--- src/rtl/router_port_tx_if.sv ---
`default_nettype none
// ============================================================================
// router_port_tx_if : host-side request handshake (destination + payload byte)
// Revision: 1.0
// ============================================================================
interface router_port_tx_if;
    logic       s_valid;
    logic       s_ready;
    logic [1:0] s_dest;
    logic [7:0] s_data;

    modport master (output s_valid, output s_dest, output s_data, input  s_ready);
    modport slave  (input  s_valid, input  s_dest, input  s_data, output s_ready);
endinterface
`default_nettype wire

--- src/rtl/router_port_tx.sv ---
`default_nettype none
// ============================================================================
// router_port_tx : buffers host requests and serializes each one onto the
//                  router frame/valid/data lines (2 address bits, grant, 8 data)
// Revision: 1.0
// ============================================================================
module router_port_tx #(
    parameter int FIFO_DEPTH = 4
) (
    input  wire logic                          clk,
    input  wire logic                          reset_n,
    router_port_tx_if.slave                    host,
    output logic                               o_frame,
    output logic                               o_valid,
    output logic                               o_data,
    input  wire logic                          i_grant,
    output logic                               busy,
    output logic [15:0]                        pkt_cnt,
    output logic [$clog2(FIFO_DEPTH):0]        fifo_level
);

    localparam int              AW       = $clog2(FIFO_DEPTH);
    localparam logic [AW:0]     LVL_FULL = (AW+1)'(FIFO_DEPTH);
    localparam logic [AW:0]     LVL_ONE  = (AW+1)'(1);
    localparam logic [AW-1:0]   PTR_ONE  = AW'(1);

    typedef enum logic [2:0] {
        IDLE     = 3'd0,
        ADDR0    = 3'd1,
        ADDR1    = 3'd2,
        WAIT_GNT = 3'd3,
        DATA     = 3'd4,
        GAP      = 3'd5
    } state_t;

    logic [9:0]    mem_q [FIFO_DEPTH];
    logic [AW-1:0] wr_ptr_q, rd_ptr_q;
    logic [AW:0]   count_q, count_d;
    logic          push, pop;

    state_t        state_q, state_d;
    logic [1:0]    dest_q;
    logic [7:0]    shift_q;
    logic [2:0]    bit_cnt_q, bit_cnt_d;
    logic          pkt_inc;
    logic          frame_q, frame_d;
    logic          valid_q, valid_d;
    logic          data_q, data_d;
    logic          busy_q, busy_d;
    logic [15:0]   pkt_cnt_q;

    assign host.s_ready = (count_q != LVL_FULL);
    assign push         = host.s_valid && host.s_ready;

    always_comb begin
        count_d = count_q;
        if (push && !pop) begin
            count_d = count_q + LVL_ONE;
        end else if (!push && pop) begin
            count_d = count_q - LVL_ONE;
        end
    end

    // Storage needs no reset; the pointers and count define what is valid.
    always_ff @(posedge clk) begin
        if (push) begin
            mem_q[wr_ptr_q] <= {host.s_dest, host.s_data};
        end
    end

    always_ff @(posedge clk or negedge reset_n) begin
        if (!reset_n) begin
            wr_ptr_q <= '0;
            rd_ptr_q <= '0;
            count_q  <= '0;
        end else begin
            if (push) wr_ptr_q <= wr_ptr_q + PTR_ONE;
            if (pop)  rd_ptr_q <= rd_ptr_q + PTR_ONE;
            count_q <= count_d;
        end
    end

    always_comb begin
        state_d   = state_q;
        bit_cnt_d = bit_cnt_q;
        pop       = 1'b0;
        pkt_inc   = 1'b0;
        case (state_q)
            IDLE: begin
                if (count_q != '0) begin
                    pop     = 1'b1;
                    state_d = ADDR0;
                end
            end
            ADDR0: state_d = ADDR1;
            ADDR1, WAIT_GNT: begin
                if (i_grant) begin
                    state_d   = DATA;
                    bit_cnt_d = 3'd0;
                end else begin
                    state_d   = WAIT_GNT;
                end
            end
            DATA: begin
                bit_cnt_d = bit_cnt_q + 3'd1;
                if (bit_cnt_q == 3'd7) begin
                    state_d = GAP;
                    pkt_inc = 1'b1;
                end
            end
            GAP: begin
                if (count_q != '0) begin
                    pop     = 1'b1;
                    state_d = ADDR0;
                end else begin
                    state_d = IDLE;
                end
            end
            default: state_d = IDLE;
        endcase
    end

    // Serial lines are a registered image of the current state, one cycle behind it.
    always_comb begin
        frame_d = 1'b0;
        valid_d = 1'b0;
        data_d  = 1'b0;
        case (state_q)
            ADDR0: begin
                frame_d = 1'b1;
                data_d  = dest_q[0];
            end
            ADDR1, WAIT_GNT: begin
                frame_d = 1'b1;
                data_d  = dest_q[1];
            end
            DATA: begin
                frame_d = 1'b1;
                valid_d = 1'b1;
                data_d  = shift_q[bit_cnt_q];
            end
            default: ;
        endcase
        busy_d = (state_d != IDLE) || (count_d != '0);
    end

    always_ff @(posedge clk or negedge reset_n) begin
        if (!reset_n) begin
            state_q   <= IDLE;
            bit_cnt_q <= 3'd0;
            dest_q    <= 2'd0;
            shift_q   <= 8'd0;
            frame_q   <= 1'b0;
            valid_q   <= 1'b0;
            data_q    <= 1'b0;
            busy_q    <= 1'b0;
            pkt_cnt_q <= 16'd0;
        end else begin
            state_q   <= state_d;
            bit_cnt_q <= bit_cnt_d;
            frame_q   <= frame_d;
            valid_q   <= valid_d;
            data_q    <= data_d;
            busy_q    <= busy_d;
            if (pop) begin
                {dest_q, shift_q} <= mem_q[rd_ptr_q];
            end
            if (pkt_inc) begin
                pkt_cnt_q <= pkt_cnt_q + 16'd1;
            end
        end
    end

    assign o_frame    = frame_q;
    assign o_valid    = valid_q;
    assign o_data     = data_q;
    assign busy       = busy_q;
    assign pkt_cnt    = pkt_cnt_q;
    assign fifo_level = count_q;

endmodule
`default_nettype wire

--- src/flat_wrapper.sv ---
// flat-port wrapper written by rule: the top's interface ports become plain ports
module router_port_tx_flat 
#(
    parameter int FIFO_DEPTH = 4
)
  (clk, reset_n, o_frame, o_valid, o_data, i_grant, busy, pkt_cnt, fifo_level, host_s_valid, host_s_dest, host_s_data, host_s_ready);
  router_port_tx_if host_i ();
  input  wire logic clk;
  input  wire logic reset_n;
  output logic o_frame;
  output logic o_valid;
  output logic o_data;
  input  wire logic i_grant;
  output logic busy;
  output logic [15:0] pkt_cnt;
  output logic [$clog2(FIFO_DEPTH):0] fifo_level;
  input wire logic [$bits(host_i.s_valid)-1:0] host_s_valid;
  input wire logic [$bits(host_i.s_dest)-1:0] host_s_dest;
  input wire logic [$bits(host_i.s_data)-1:0] host_s_data;
  output wire logic [$bits(host_i.s_ready)-1:0] host_s_ready;
  assign host_i.s_valid = host_s_valid;
  assign host_i.s_dest = host_s_dest;
  assign host_i.s_data = host_s_data;
  assign host_s_ready = host_i.s_ready;
  router_port_tx #(.FIFO_DEPTH(FIFO_DEPTH)) u_core (.clk(clk), .reset_n(reset_n), .host(host_i), .o_frame(o_frame), .o_valid(o_valid), .o_data(o_data), .i_grant(i_grant), .busy(busy), .pkt_cnt(pkt_cnt), .fifo_level(fifo_level));
endmodule
--- config.mk ---
export PLATFORM = ihp-sg13g2
export DESIGN_NAME = router_port_tx_flat
export DESIGN_NICKNAME = d
export VERILOG_FILES = /design/src/rtl/router_port_tx_if.sv /design/src/rtl/router_port_tx.sv /design/src/flat_wrapper.sv
export SDC_FILE = /design/constraint.sdc
export NUM_CORES = 1
export LEC_CHECK = 0
export ABC_AREA = 0
export BUFFER_PORTS_ARGS = -buffer_cell sg13g2_buf_2
export CORE_MARGIN = 20
export CORE_UTILIZATION = 30
export CTS_CLUSTER_DIAMETER = 60
export DETAILED_ROUTE_END_ITERATION = 6
export GPL_TIMING_DRIVEN = 0
export PLACE_DENSITY = 0.57
export SKIP_LAST_GASP = 1
export SYNTH_ARGS = -nofsm -noshare
export SYNTH_HDL_FRONTEND = slang
export SYNTH_SLANG_ARGS = --single-unit
export TNS_END_PERCENT = 30
--- constraint.sdc ---
create_clock -name clk -period 1 [get_ports clk]
set_input_delay 0.1 -clock clk [delete_from_list [all_inputs] [get_ports clk]]
set_output_delay 0.1 -clock clk [all_outputs]
set_load 0.005 [all_outputs]
# Word level (Yosys, flattened, before mapping)

Memory sizes are Yosys's and may differ from the RTL's. A register that Yosys moved wholly into a read port is not among the register bits.
Index checks and enable logic that the tools add are counted.

Add/subtract/negate cells: 6
$lt $le $gt $ge: 1
Equal/unequal tests: 8
Multiplexer cells: 20
Reductions and logical operators: 16

Operator list:

| operator              | number |
|---|---|
| $mux 3                | 6 |
| $add 16x1->16 const B | 1 |
| $pmux 3 s5            | 1 |
| $mux 1                | 10 |
| $eq 3x3->1 const B    | 3 |
| $reduce_bool 3->1     | 3 |
| $add 3x1->3 const B   | 2 |
| $eq 3x2->1 const B    | 2 |
| $pmux 3 s2            | 1 |
| $add 2x1->2 const B   | 2 |
| $lt 3x4->1 const B    | 1 |
| $reduce_or 2->1       | 2 |
| $reduce_or 4->1       | 1 |
| $bmux 1 s3            | 1 |
| $eq 3x1->1 const B    | 1 |
| $logic_and 1x1->1     | 3 |
| $logic_not 1->1       | 3 |
| $logic_not 3->1       | 1 |
| $ne 3x3->1 const B    | 1 |
| $pmux 1 s3            | 1 |
| $sub 3x1->3 const B   | 1 |
| $ne 2x2->1 const B    | 1 |
| $reduce_and 2->1      | 1 |
| $reduce_bool 2->1     | 1 |
| $logic_or 1x1->1      | 1 |

Flip-flop bits (word level): 33
RAM bits: 40
Output and inout port bits: 24
Logic and storage cells: 62
Memories: 1

Memories:

| name         | words | width | rd ports | clocked after Yosys merged registers in | write ports | RTL line             | text |
|---|---|---|---|---|---|---|---|
| u_core.mem_q | 4     | 10    | 1        | 1                                       | 1           | router_port_tx.sv:36 | `logic [9:0] mem_q [FIFO_DEPTH];` |

# Depth between registers and ports, before layout

Gate-level depths: netlist (run 1).

Word-level depth: 8
Mapped depth: 6
Depth with buffers taken out: 6

# Least setup slack after synthesis (run 1)

OpenSTA, ideal clock, no wires.

Path type: reg2reg
Start point: reg u_core.bit_cnt_q[2]
End point: reg u_core.pkt_cnt_q[11] (netlist: u_core.pkt_cnt[11])
Arrival: 0.991 ns
Path slack: -0.114 ns
Stages on the path, launching flop included: 7
Clock period less this slack: 1.114 ns
Cell sequence: dfrbpq_1 and3_1 nand4_1 nor2_2 buf_8 nand3_1 xnor2_1

Cells in the longest elaborated chain, start to end: 3

RTL lines:

| item                   | RTL line              | text |
|---|---|---|
| start, declared        | router_port_tx.sv:44  | `logic [2:0] bit_cnt_q, bit_cnt_d;` |
| start signal, assigned | router_port_tx.sv:160 | `bit_cnt_q <= bit_cnt_d;` |
| $eq 3x3->1             | router_port_tx.sv:106 | `if (bit_cnt_q == 3'd7) begin` |
| $mux 1                 | router_port_tx.sv:106 |  |
| $mux 1                 | router_port_tx.sv:88  | `case (state_q)` |
| end signal, assigned   | router_port_tx.sv:169 | `pkt_cnt_q <= pkt_cnt_q + 16'd1;` |
| end, declared          | router_port_tx.sv:50  | `logic [15:0] pkt_cnt_q;` |

Every way passes these cells.
A chain may end at the register's enable or synchronous reset.

# Final worst setup path (run 1)

Start point: reg u_core.bit_cnt_q[0]
End point: reg u_core.pkt_cnt_q[7] (netlist: u_core.pkt_cnt[7])

Same word-level chain as after synthesis.

==> results of run 1 <==
-- timing repair --
item	4_1_cts	5_1_grt
hold endpoints to repair	0	4
setup buffers	33	10
pin swaps	8	10
setup endpoints to repair	66	71
gates resized for setup	38	17
hold buffers	0	2
-- cells in the final DEF (no fill, tap or decap), drive strengths merged --
cell type,netlist,layout
and2,5,5
inv,8,21
or4,1,1
dlygate4sd3,0,2
nand2,12,12
o21ai,8,8
xor2,5,5
nand3b,3,3
nand4,4,4
nor3,3,3
mux4,12,12
or2,3,3
a21oi,7,7
buf,9,111
xnor2,18,18
nor2b,1,1
and4,1,1
a22oi,2,2
mux2,51,51
a221oi,1,1
nand3,10,10
and3,4,4
nor2,7,7
dfrbpq,83,83
tiehi,1,40
a21o,1,1
-- per-layer routing --
metal	global-route usage [%]	vias to the layer above	wire (um)
Metal3	7.64	10	5380
Metal4	0	0	54
Metal1	-	1287	-
Metal2	11.3	1060	6130
Metal5	0	-	0
-- power breakdown --
part	switching [mW]	internal [mW]
Combinational	1.33	2.40
Sequential	0.496	6.41
Clock	1.09	2.43
-- flip-flops by register name (all words and copies together) (netlist names) --
register	cells
u_core.state_q	3
u_core.busy	1
u_core.rd_ptr_q	2
u_core.bit_cnt_q	3
u_core.o_data	1
u_core.wr_ptr_q	2
u_core.o_frame	1
u_core.o_valid	1
u_core.mem_q	40
u_core.fifo_level	3
u_core.dest_q	2
u_core.shift_q	8
u_core.pkt_cnt	16
-- cells by family (layout without fill, tap and decap cells) --
family / Yosys count / count (layout) / synth area share, %
compound gates: 19 / 19 / 2.87
buf+inv: 17 / 134 / 2.14
flops: 83 / 83 / 61.3
simple gates: 54 / 54 / 7.64
mux: 63 / 63 / 20.9
xor+xnor: 23 / 23 / 5.04
other cells: 1 / 40 / 0.110
-- worst max path at each step --
| stage | start | to | slack [ns] | cells past startpoint |
|---|---|---|---|---|
| after floorplan | u_core.bit_cnt_q[2] | u_core.pkt_cnt[11] | -0.07 | 6 |
| after global placement | u_core.bit_cnt_q[2] | u_core.pkt_cnt[11] | -0.22 | 6 |
| after global routing | u_core.bit_cnt_q[0] | u_core.pkt_cnt[14] | -0.18 | 6 |
| after CTS | u_core.bit_cnt_q[0] | u_core.pkt_cnt[6] | -0.08 | 7 |
| after detailed placement | u_core.bit_cnt_q[2] | u_core.pkt_cnt[6] | -0.42 | 7 |
| final | u_core.bit_cnt_q[0] | u_core.pkt_cnt[7] | -0.1 | 7 |
-- through the flow --
stage	hold WS (ns)	total power [mW]	TNS [ns]
after floorplan	0.197	9.19	-0.586
after global placement	0.269	9.86	-6.69
after detailed placement	0.279	10.0	-18.91
after CTS	0.00520	14.1	-0.774
after global routing	0.00393	14.8	-6.14
final	0.0252	14.1	-2.19
-- final cells by class --
class                      instances  area (um^2)  area share (%)
clock buffer                      17          749            8.53
tie                               40          290            3.30
clock inverter                    13         70.8           0.805
timing repair buffer              88          960            10.9
inverter                           8         45.4           0.516
buffer                             8          140            1.59
multi-input combinational        159         2440            27.8
sequential                        83         4090            46.5
-- worst reg2reg max path, delay by kind of cell (launching register included) --
family | cells | stage delay [ns]
and+or+nand+nor | 4 | 0.49
buffers and inverters | 2 | 0.19
DFF | 1 | 0.18
xor gates and xnor gates | 1 | 0.11
==> flow_summary.ini, run 1 <==
[floorplanning]
fp-row-count = 38
io_pins = 38
die_area_um2 = 35600
die_height_um = 189
start_util_pct = 31.1
die_x_um = 189
tapCellCount = 0
core_um2 = 21300

[worst_setup_path]
crit_top_cell = nand4_1
worstSetupPathType = reg2reg
endpoint_kind = flop
worstPathCellList = and3_1 -> nand4_1 -> nor2_2 -> buf_2 -> buf_1 -> nand4_1 -> xnor2_1
cp_slowest_cell = dfrbpq_2
reg2reg_to = u_core.pkt_cnt[7]
r2r-start = u_core.bit_cnt_q[0]
crit_fanout = 3
ff2ff_setup_slack_ns = -0.1
path_buf_inv = 2
cpPeakStageDelay_ns = 0.18
cp_data_arrival_time_ns = 1.28
cp.required_ns = 1.18
critical-path-top-delay-family = simple AND/OR/NAND/NOR gates
critical_path.startpoint_type = flop
worst-r2r-cell-count = 7

[yosys]
yosysMostFrequentCell = dfrbpq_1
netlist.area_leader.share_pct = 61.3
syn_avg_cell_area_um2 = 25.5
synth_top_area_cell = dfrbpq_1
ys_warn_count = 1
synthCells = 260
syn-cell-area_um2 = 6630
ys_types = 30
yosys-top-cells-area = dfrbpq_1 61%, mux2_1 14%, mux4_1 6.9%
ys_seq_area_share_pct = 61.3
netlist_top_cells_count = 83 x dfrbpq_1, 51 x mux2_1, 18 x xnor2_1
synth_seq_cells = 83
synth_flop_cell = dfrbpq_1

[timing]
setup_violations = 44
rsz0062_at_grt = yes
slew_headroom_pct = 90.3
finalHoldViolCount = 0
drv_fanout = 1
fin_ws_ns = -0.0969
finalClockSkew_ns = 0.0119
finalMaxSlewViolations = 0
tightest_slew_ns = 0.244
fin_crit_sh_pct = 110
fin_crit_ns = 1.10
timing.fmax_ghz = 0.912

[finish]
final_cells = 416
diodes = 0
layout.core_utilization_pct = 41.3
drive_above_1_share_pct = 25.2
n_fill_cell = 1249
syn_to_final_growth_pct = 32.6
final_nets = 419
final_cell_area_um2 = 8790

[min_path]
min_path_type = in2reg
hold_start = host_s_data[3]
hold_depth = 2
hold_path_end = u_core.mem_q[2][3]

[detailed_routing]
drc = 0
vias = 2357
wl_per_cell_um = 27.8
ant_nets = 0
drtIter0Drc = 122
drt-total-wl_mm = 11.6
drt_first_pass_iters = 4
post_drt_via_cell_ratio = 5.67

[global_route]
grt_pass1_vias = 2553
grt_max_degree = 17
gr-total-overflow = 0
grt_pass1_wl_mm = 18.3
antenna_found_initial = 0
grt_usage_pct = 4.64

[clock_tree]
clockRootBuffer = buf_8
cts_sinks = 83
insertion_delay_ns = 0.30
cts_inserted_buffers = 17
clk_pin_slew_ns = 0.03
clockBufferDepth = 2
cts_tree = done
htreeDepth = 4

[place]
dpl.hpwl_mm = 8.09
detailedPlace.worstSlack_ns = -0.421
port_buffers = 37
place_area_um2 = 7390
dp.cells = 351
place.gp.congestion = 0.496

[power]
p_per_area_nw_per_um2 = 1610
vdd_ir_drop_max_mv = 14.7
p_leak_nw = 855

[status]
violations = max-fanout violations, negative setup slack
status = complete, but fails checks

[job]
maxCapViolations = 0
Note: power is estimated with default switching activity, not from simulation.
==> run 2, diff against run 1 <==
CTS_CLUSTER_SIZE = 4   (was not set)
PLACE_DENSITY = 0.55   (was 0.57)
clock period = 1.3 ns   (was 1 ns; I/O delays follow)
==> run 2 against run 1 <==
- critical path type unchanged
- final cell count shrank 5.5%
- power decreased by 27%
- wire length down 4.6%
- the run ends with max-fanout violations unresolved
==> flow_summary.ini, run 2 (synthesis gave the netlist of run 1 again) <==
[timing]
finalHoldViolCount = 0
final.setup.tns_ns = 0
tightest_slew_ns = 0.279
fin_crit_ns = 1.20
whs_ns = 0.0523
finalMaxSlewViolations = 0
setup_violations = 0
timing.fmax_ghz = 0.837
rsz0062_at_grt = yes
drv_fanout = 1
fin_ws_ns = 0.105
slew_headroom_pct = 88.9
finalClockSkew_ns = 0.00654
fin_crit_sh_pct = 92.0

[finish]
final_nets = 396
layout.core_utilization_pct = 39.0
final_cell_mix = 76 x dfrbpq_1, 51 x mux2_1, 45 x buf_2
diodes = 0
top_register = u_core.mem_q
syn_to_final_growth_pct = 25.4
final_common_cell = dfrbpq_1
n_fill_cell = 1289
largest_reg_flops = 40
drive_above_1_share_pct = 20.1

[power]
vdd_ir_drop_max_mv = 13.4
p_leak_nw = 869
p_per_area_nw_per_um2 = 1250

[detailed_routing]
drt_first_pass_iters = 4
wl_per_cell_um = 28.1
ant_nets = 0
drt-total-wl_mm = 11.0
drc = 0
vias = 2286
post_drt_via_cell_ratio = 5.82
drtIter0Drc = 106

[worst_setup_path]
cpPeakStageDelay_ns = 0.30
worstSetupStartpoint = u_core.rd_ptr_q[0]
cp_data_arrival_time_ns = 1.37
critical_path.startpoint_type = flop
cp_slowest_cell = mux4_1
crit_top_cell = buf_2
endpoint_kind = flop
worstPathCellList = buf_1 -> buf_2 -> buf_2 -> mux4_1 -> mux2_1
r2r-start = u_core.rd_ptr_q[0]
path_buf_inv = 3
worstSetupPathType = reg2reg
cp.required_ns = 1.48
critical-path-top-delay-family = buffers and inverters
crit_fanout = 8

[global_route]
antenna_found_initial = 0
use_metal3_pct = 7.44
grt_pass1_wl_mm = 17.0
use_metal4_pct = 0
grt_max_degree = 17
grt-busiest-layer = Metal2
grt_usage_pct = 4.34
grt_pass1_vias = 2476
gr-total-overflow = 0
use_metal2_pct = 10.2

[status]
violations = max-fanout violations
status = complete, but fails checks

[place]
port_buffers = 37
dpl.hpwl_mm = 8.07
place.gp.congestion = 0.480
detailedPlace.worstSlack_ns = -0.209

[clock_tree]
insertion_delay_ns = 0.29
clockRootBuffer = buf_8
cts_tree = done
cts_inserted_buffers = 17
clk_pin_slew_ns = 0.03
cts_sinks = 83
htreeDepth = 4
cts_hold_buffers = 0
clockBufferDepth = 2

[floorplanning]
core_um2 = 21300
io_pins = 38
fp-row-count = 38
die_height_um = 189
start_util_pct = 31.1
die_area_um2 = 35600
tapCellCount = 0
die_x_um = 189

[min_path]
hold_start = host_s_data[1]
min_path_type = in2reg

[job]
maxCapViolations = 0
==> run 2: changes by cell type in the layout (fill, tap and decap cells not counted), sizes merged <==
cell,delta
dlygate4sd3,-2
buf,-21
==> run 2: cell type report <==
cell class / instances / area (um^2) / share of cell area [%]
sequential: 83 / 4080 / 49.1
multi-input combinational: 159 / 2420 / 29.1
clock buffer: 17 / 749 / 9.02
timing repair buffer: 65 / 582 / 7.01
tie: 40 / 290 / 3.49
buffer: 8 / 74.4 / 0.895
clock inverter: 13 / 70.8 / 0.851
inverter: 8 / 43.5 / 0.524
==> run 2: repair_timing <==
item,4_1_cts,5_1_grt
gates resized for setup,14,7
pin swaps,3,5
setup endpoints to repair,49,39
gates cloned,0,0
setup buffers,2,10
==> run 2: path summary, 6_finish.rpt <==
kind	slack, ns	to	depth (start not counted)
setup / recovery	0.10	u_core.shift_q[1]	5
hold / removal	0.05	u_core.mem_q[3][1]	2
setup reg to reg	0.10	u_core.shift_q[1]	5
hold reg to reg	0.28	u_core.pkt_cnt[15]	1
max in group asynchronous	0.76	u_core.pkt_cnt[6]	3
min in group asynchronous	0.25	u_core.bit_cnt_q[1]	2
==> run 2: stage by stage <==
| stage | cell area (um^2) | cells | power [mW] |
|---|---|---|---|
| 4_1_cts | 8240 | 384 | 10.4 |
| 5_1_grt | 8310 | 393 | 10.9 |
| 3_3_place_gp | 7250 | 336 | 7.52 |
| 6_report | 8310 | 393 | 10.4 |
| 3_5_place_dp | 7360 | 352 | 7.63 |
| 2_1_floorplan | 6910 | 299 | 7.01 |
==> run 2: where the power goes <==
part           total [mW]  internal, mW  switching (mW)
Clock                2.70          1.87           0.830
Sequential           5.33          4.92           0.411
Combinational        2.36          1.48           0.887
==> run 2: routing by layer <==
| layer | wire (um) | part of all wire [%] |
|---|---|---|
| Metal2 | 5710 | 52 |
| Metal3 | 5250 | 48 |
| Metal4 | 70 | 0.63 |
| Metal5 | 0 | 0 |
==> run 2: worst reg2reg max path, stage delays in order, from the launching register on <==
cell	delay (ns)
dfrbpq_1	0.17
buf_1	0.13
buf_2	0.15
buf_2	0.22
mux4_1	0.30
mux2_1	0.12
==> run 3, diff against run 2 <==
REMOVE_ABC_BUFFERS = 1   (was not set)
==> run 3 against run 2 <==
- the flow still finishes with violations (max-fanout violations)
- global-route usage shrank 0.15 points
- design area shrank 1.5%
- combinational power shrank 6%
- sequential power is essentially flat
- wire length shrank 4.5%
- worst setup slack lost 0.034 ns
- final cell count shrank 3.6%
- power shrank 1.2%
- via count shrank 6.0%
- clock-buffer cell count is the same
- worst hold slack gained 0.00050 ns
- clock power is essentially flat
- critical endpoint is now u_core.pkt_cnt[11]
==> flow_summary.ini, run 3 (synthesis gave the netlist of run 1 again) <==
[worst_setup_path]
r2r-start = u_core.bit_cnt_q[1]
worstPathCellList = and3_1 -> nand4_1 -> nor2_2 -> buf_1 -> nand3_1 -> xnor2_1
cpPeakStageDelay_ns = 0.22
endpoint_kind = flop
cp_slowest_cell = dfrbpq_2
cp_data_arrival_time_ns = 1.40
critical_path.startpoint_type = flop
worst-r2r-cell-count = 6
crit_fanout = 7
reg2reg_to = u_core.pkt_cnt[11]
ff2ff_setup_slack_ns = 0.07
cp.required_ns = 1.47
worstSetupPathType = reg2reg

[timing]
whs_ns = 0.0528
rsz0062_at_grt = yes
finalHoldViolCount = 0
finalClockSkew_ns = 0.0115
timing.fmax_ghz = 0.813
fin_ws_ns = 0.0705
setup_violations = 0
tightest_slew_ns = 0.351
fin_crit_sh_pct = 94.6
finalMaxSlewViolations = 0
drv_fanout = 1
slew_headroom_pct = 86.0
fin_crit_ns = 1.23

[detailed_routing]
drc = 0
metal4_length_um = 68
vias = 2149
drt_first_pass_iters = 4
route.metal3.wl_mm = 4.88
post_drt_via_cell_ratio = 5.67
drt-total-wl_mm = 10.5
drt-metal2-wl_mm = 5.58
drtIter0Drc = 107
ant_nets = 0
wl_per_cell_um = 27.8

[status]
status = complete, but fails checks
violations = max-fanout violations

[min_path]
hold_start = host_s_data[2]
hold_path_end = u_core.mem_q[2][2]
min_path_type = in2reg
hold_depth = 2

[power]
p_comb_share_pct = 21.5
power_switching_mw = 2.10
p_per_area_nw_per_um2 = 1250
pwr-share-seq_pct = 52.2
vdd_ir_drop_max_mv = 18.6
p_sw_share_pct = 20.4
pwr-share-clk_pct = 26.3
p_leak_nw = 873
internal_power_mw = 8.17

[finish]
ff_latch_area_um2 = 4080
multi_input_area_um2 = 2430
n_fill_cell = 1299
drive_above_1_share_pct = 18.7
final_cell_area_um2 = 8190
largest_reg_flops = 40
top_register = u_core.mem_q
layout.core_utilization_pct = 38.4
final_cell_mix = 78 x dfrbpq_1, 51 x mux2_1, 40 x tiehi
final_nets = 382
diodes = 0
final_common_cell = dfrbpq_1
syn_to_final_growth_pct = 23.6
final_cells = 379

[place]
dpl.hpwl_mm = 7.73
port_buffers = 37
dp.cells = 346
detailedPlace.worstSlack_ns = -0.475
place_area_um2 = 7290
place.gp.congestion = 0.484

[floorplanning]
die_x_um = 189
io_pins = 38
tapCellCount = 0
die_height_um = 189
fp-row-count = 38
die_area_um2 = 35600
start_util_pct = 31.1
core_um2 = 21300

[clock_tree]
clockRootBuffer = buf_8
clk_pin_slew_ns = 0.03
clockBufferDepth = 2
cts_hold_buffers = 0
cts_tree = done
cts_inserted_buffers = 17
insertion_delay_ns = 0.29
htreeDepth = 4
cts_sinks = 83

[global_route]
grt_max_degree = 17
gr-total-overflow = 0
grt_pass1_wl_mm = 16.6
antenna_found_initial = 0
grt_pass1_vias = 2432
grt_usage_pct = 4.19

[job]
maxCapViolations = 0
-- run 3: cell types whose count changed in the layout (fill, tap and decap cells not counted), sizes merged --
cell / previous run / this run
buf: 90 / 76
-- run 3: final cells by class --
type / count / share of cell area (%)
clock buffers: 17 / 9.15
clock inverters: 13 / 0.864
inverters: 8 / 0.532
multi-input cells: 159 / 29.7
flip-flops and latches: 83 / 49.8
tie cells: 40 / 3.54
repair buffers: 59 / 6.47
-- run 3: power by group through the flow --
stage                     Sequential (mW)  Combinational [mW]  Clock [mW]
after global placement               5.48                2.02           0
after CTS                            5.36                2.24        2.76
after global routing                 5.45                2.43        2.85
after floorplan                      5.31                1.65           0
after detailed placement             5.38                2.21           0
final                                5.36                2.21        2.70
-- run 3: routing by layer --
layer   up-vias  part of all wire, %  global-route usage (%)
Metal1     1197                    -                       -
Metal3       11                   46                    6.94
Metal4        0                 0.65                       0
Metal5        -                    0                       0
Metal2      941                   53                    10.2
-- run 3: worst max-delay path by stage --
stage / startpoint / endpoint
after floorplan: u_core.fifo_level[0] / u_core.mem_q[0][0]
after global placement: u_core.fifo_level[1] / u_core.mem_q[0][4]
after detailed placement: u_core.fifo_level[1] / u_core.mem_q[0][7]
after CTS: u_core.bit_cnt_q[2] / u_core.pkt_cnt[12]
after global routing: u_core.state_q[2] / u_core.rd_ptr_q[1]
final: u_core.bit_cnt_q[1] / u_core.pkt_cnt[11]
-- run 3: critical path, delay by kind of cell (launching register included) --
| family | cells | cell delay (ns) |
|---|---|---|
| and+or+nand+nor | 4 | 0.62 |
| DFF | 1 | 0.22 |
| buffers and inverters | 1 | 0.16 |
| xor gates and xnor gates | 1 | 0.10 |
-- run 3: repair_timing --
action                                  in CTS  in global routing
gates resized for setup                      8                 10
pin swaps                                    3                  3
endpoints found under the setup margin      39                 50
setup buffers                                3                  0
hold endpoints to repair                     0                  0
-- run 3: metrics by stage --
| step | setup TNS, ns | total power [mW] |
|---|---|---|
| 2_1_floorplan | -1.40 | 6.96 |
| 4_1_cts | -0.122 | 10.4 |
| 6_report | 0 | 10.3 |
| 5_1_grt | -0.0816 | 10.7 |
| 3_3_place_gp | -13.04 | 7.49 |
| 3_5_place_dp | -9.23 | 7.59 |
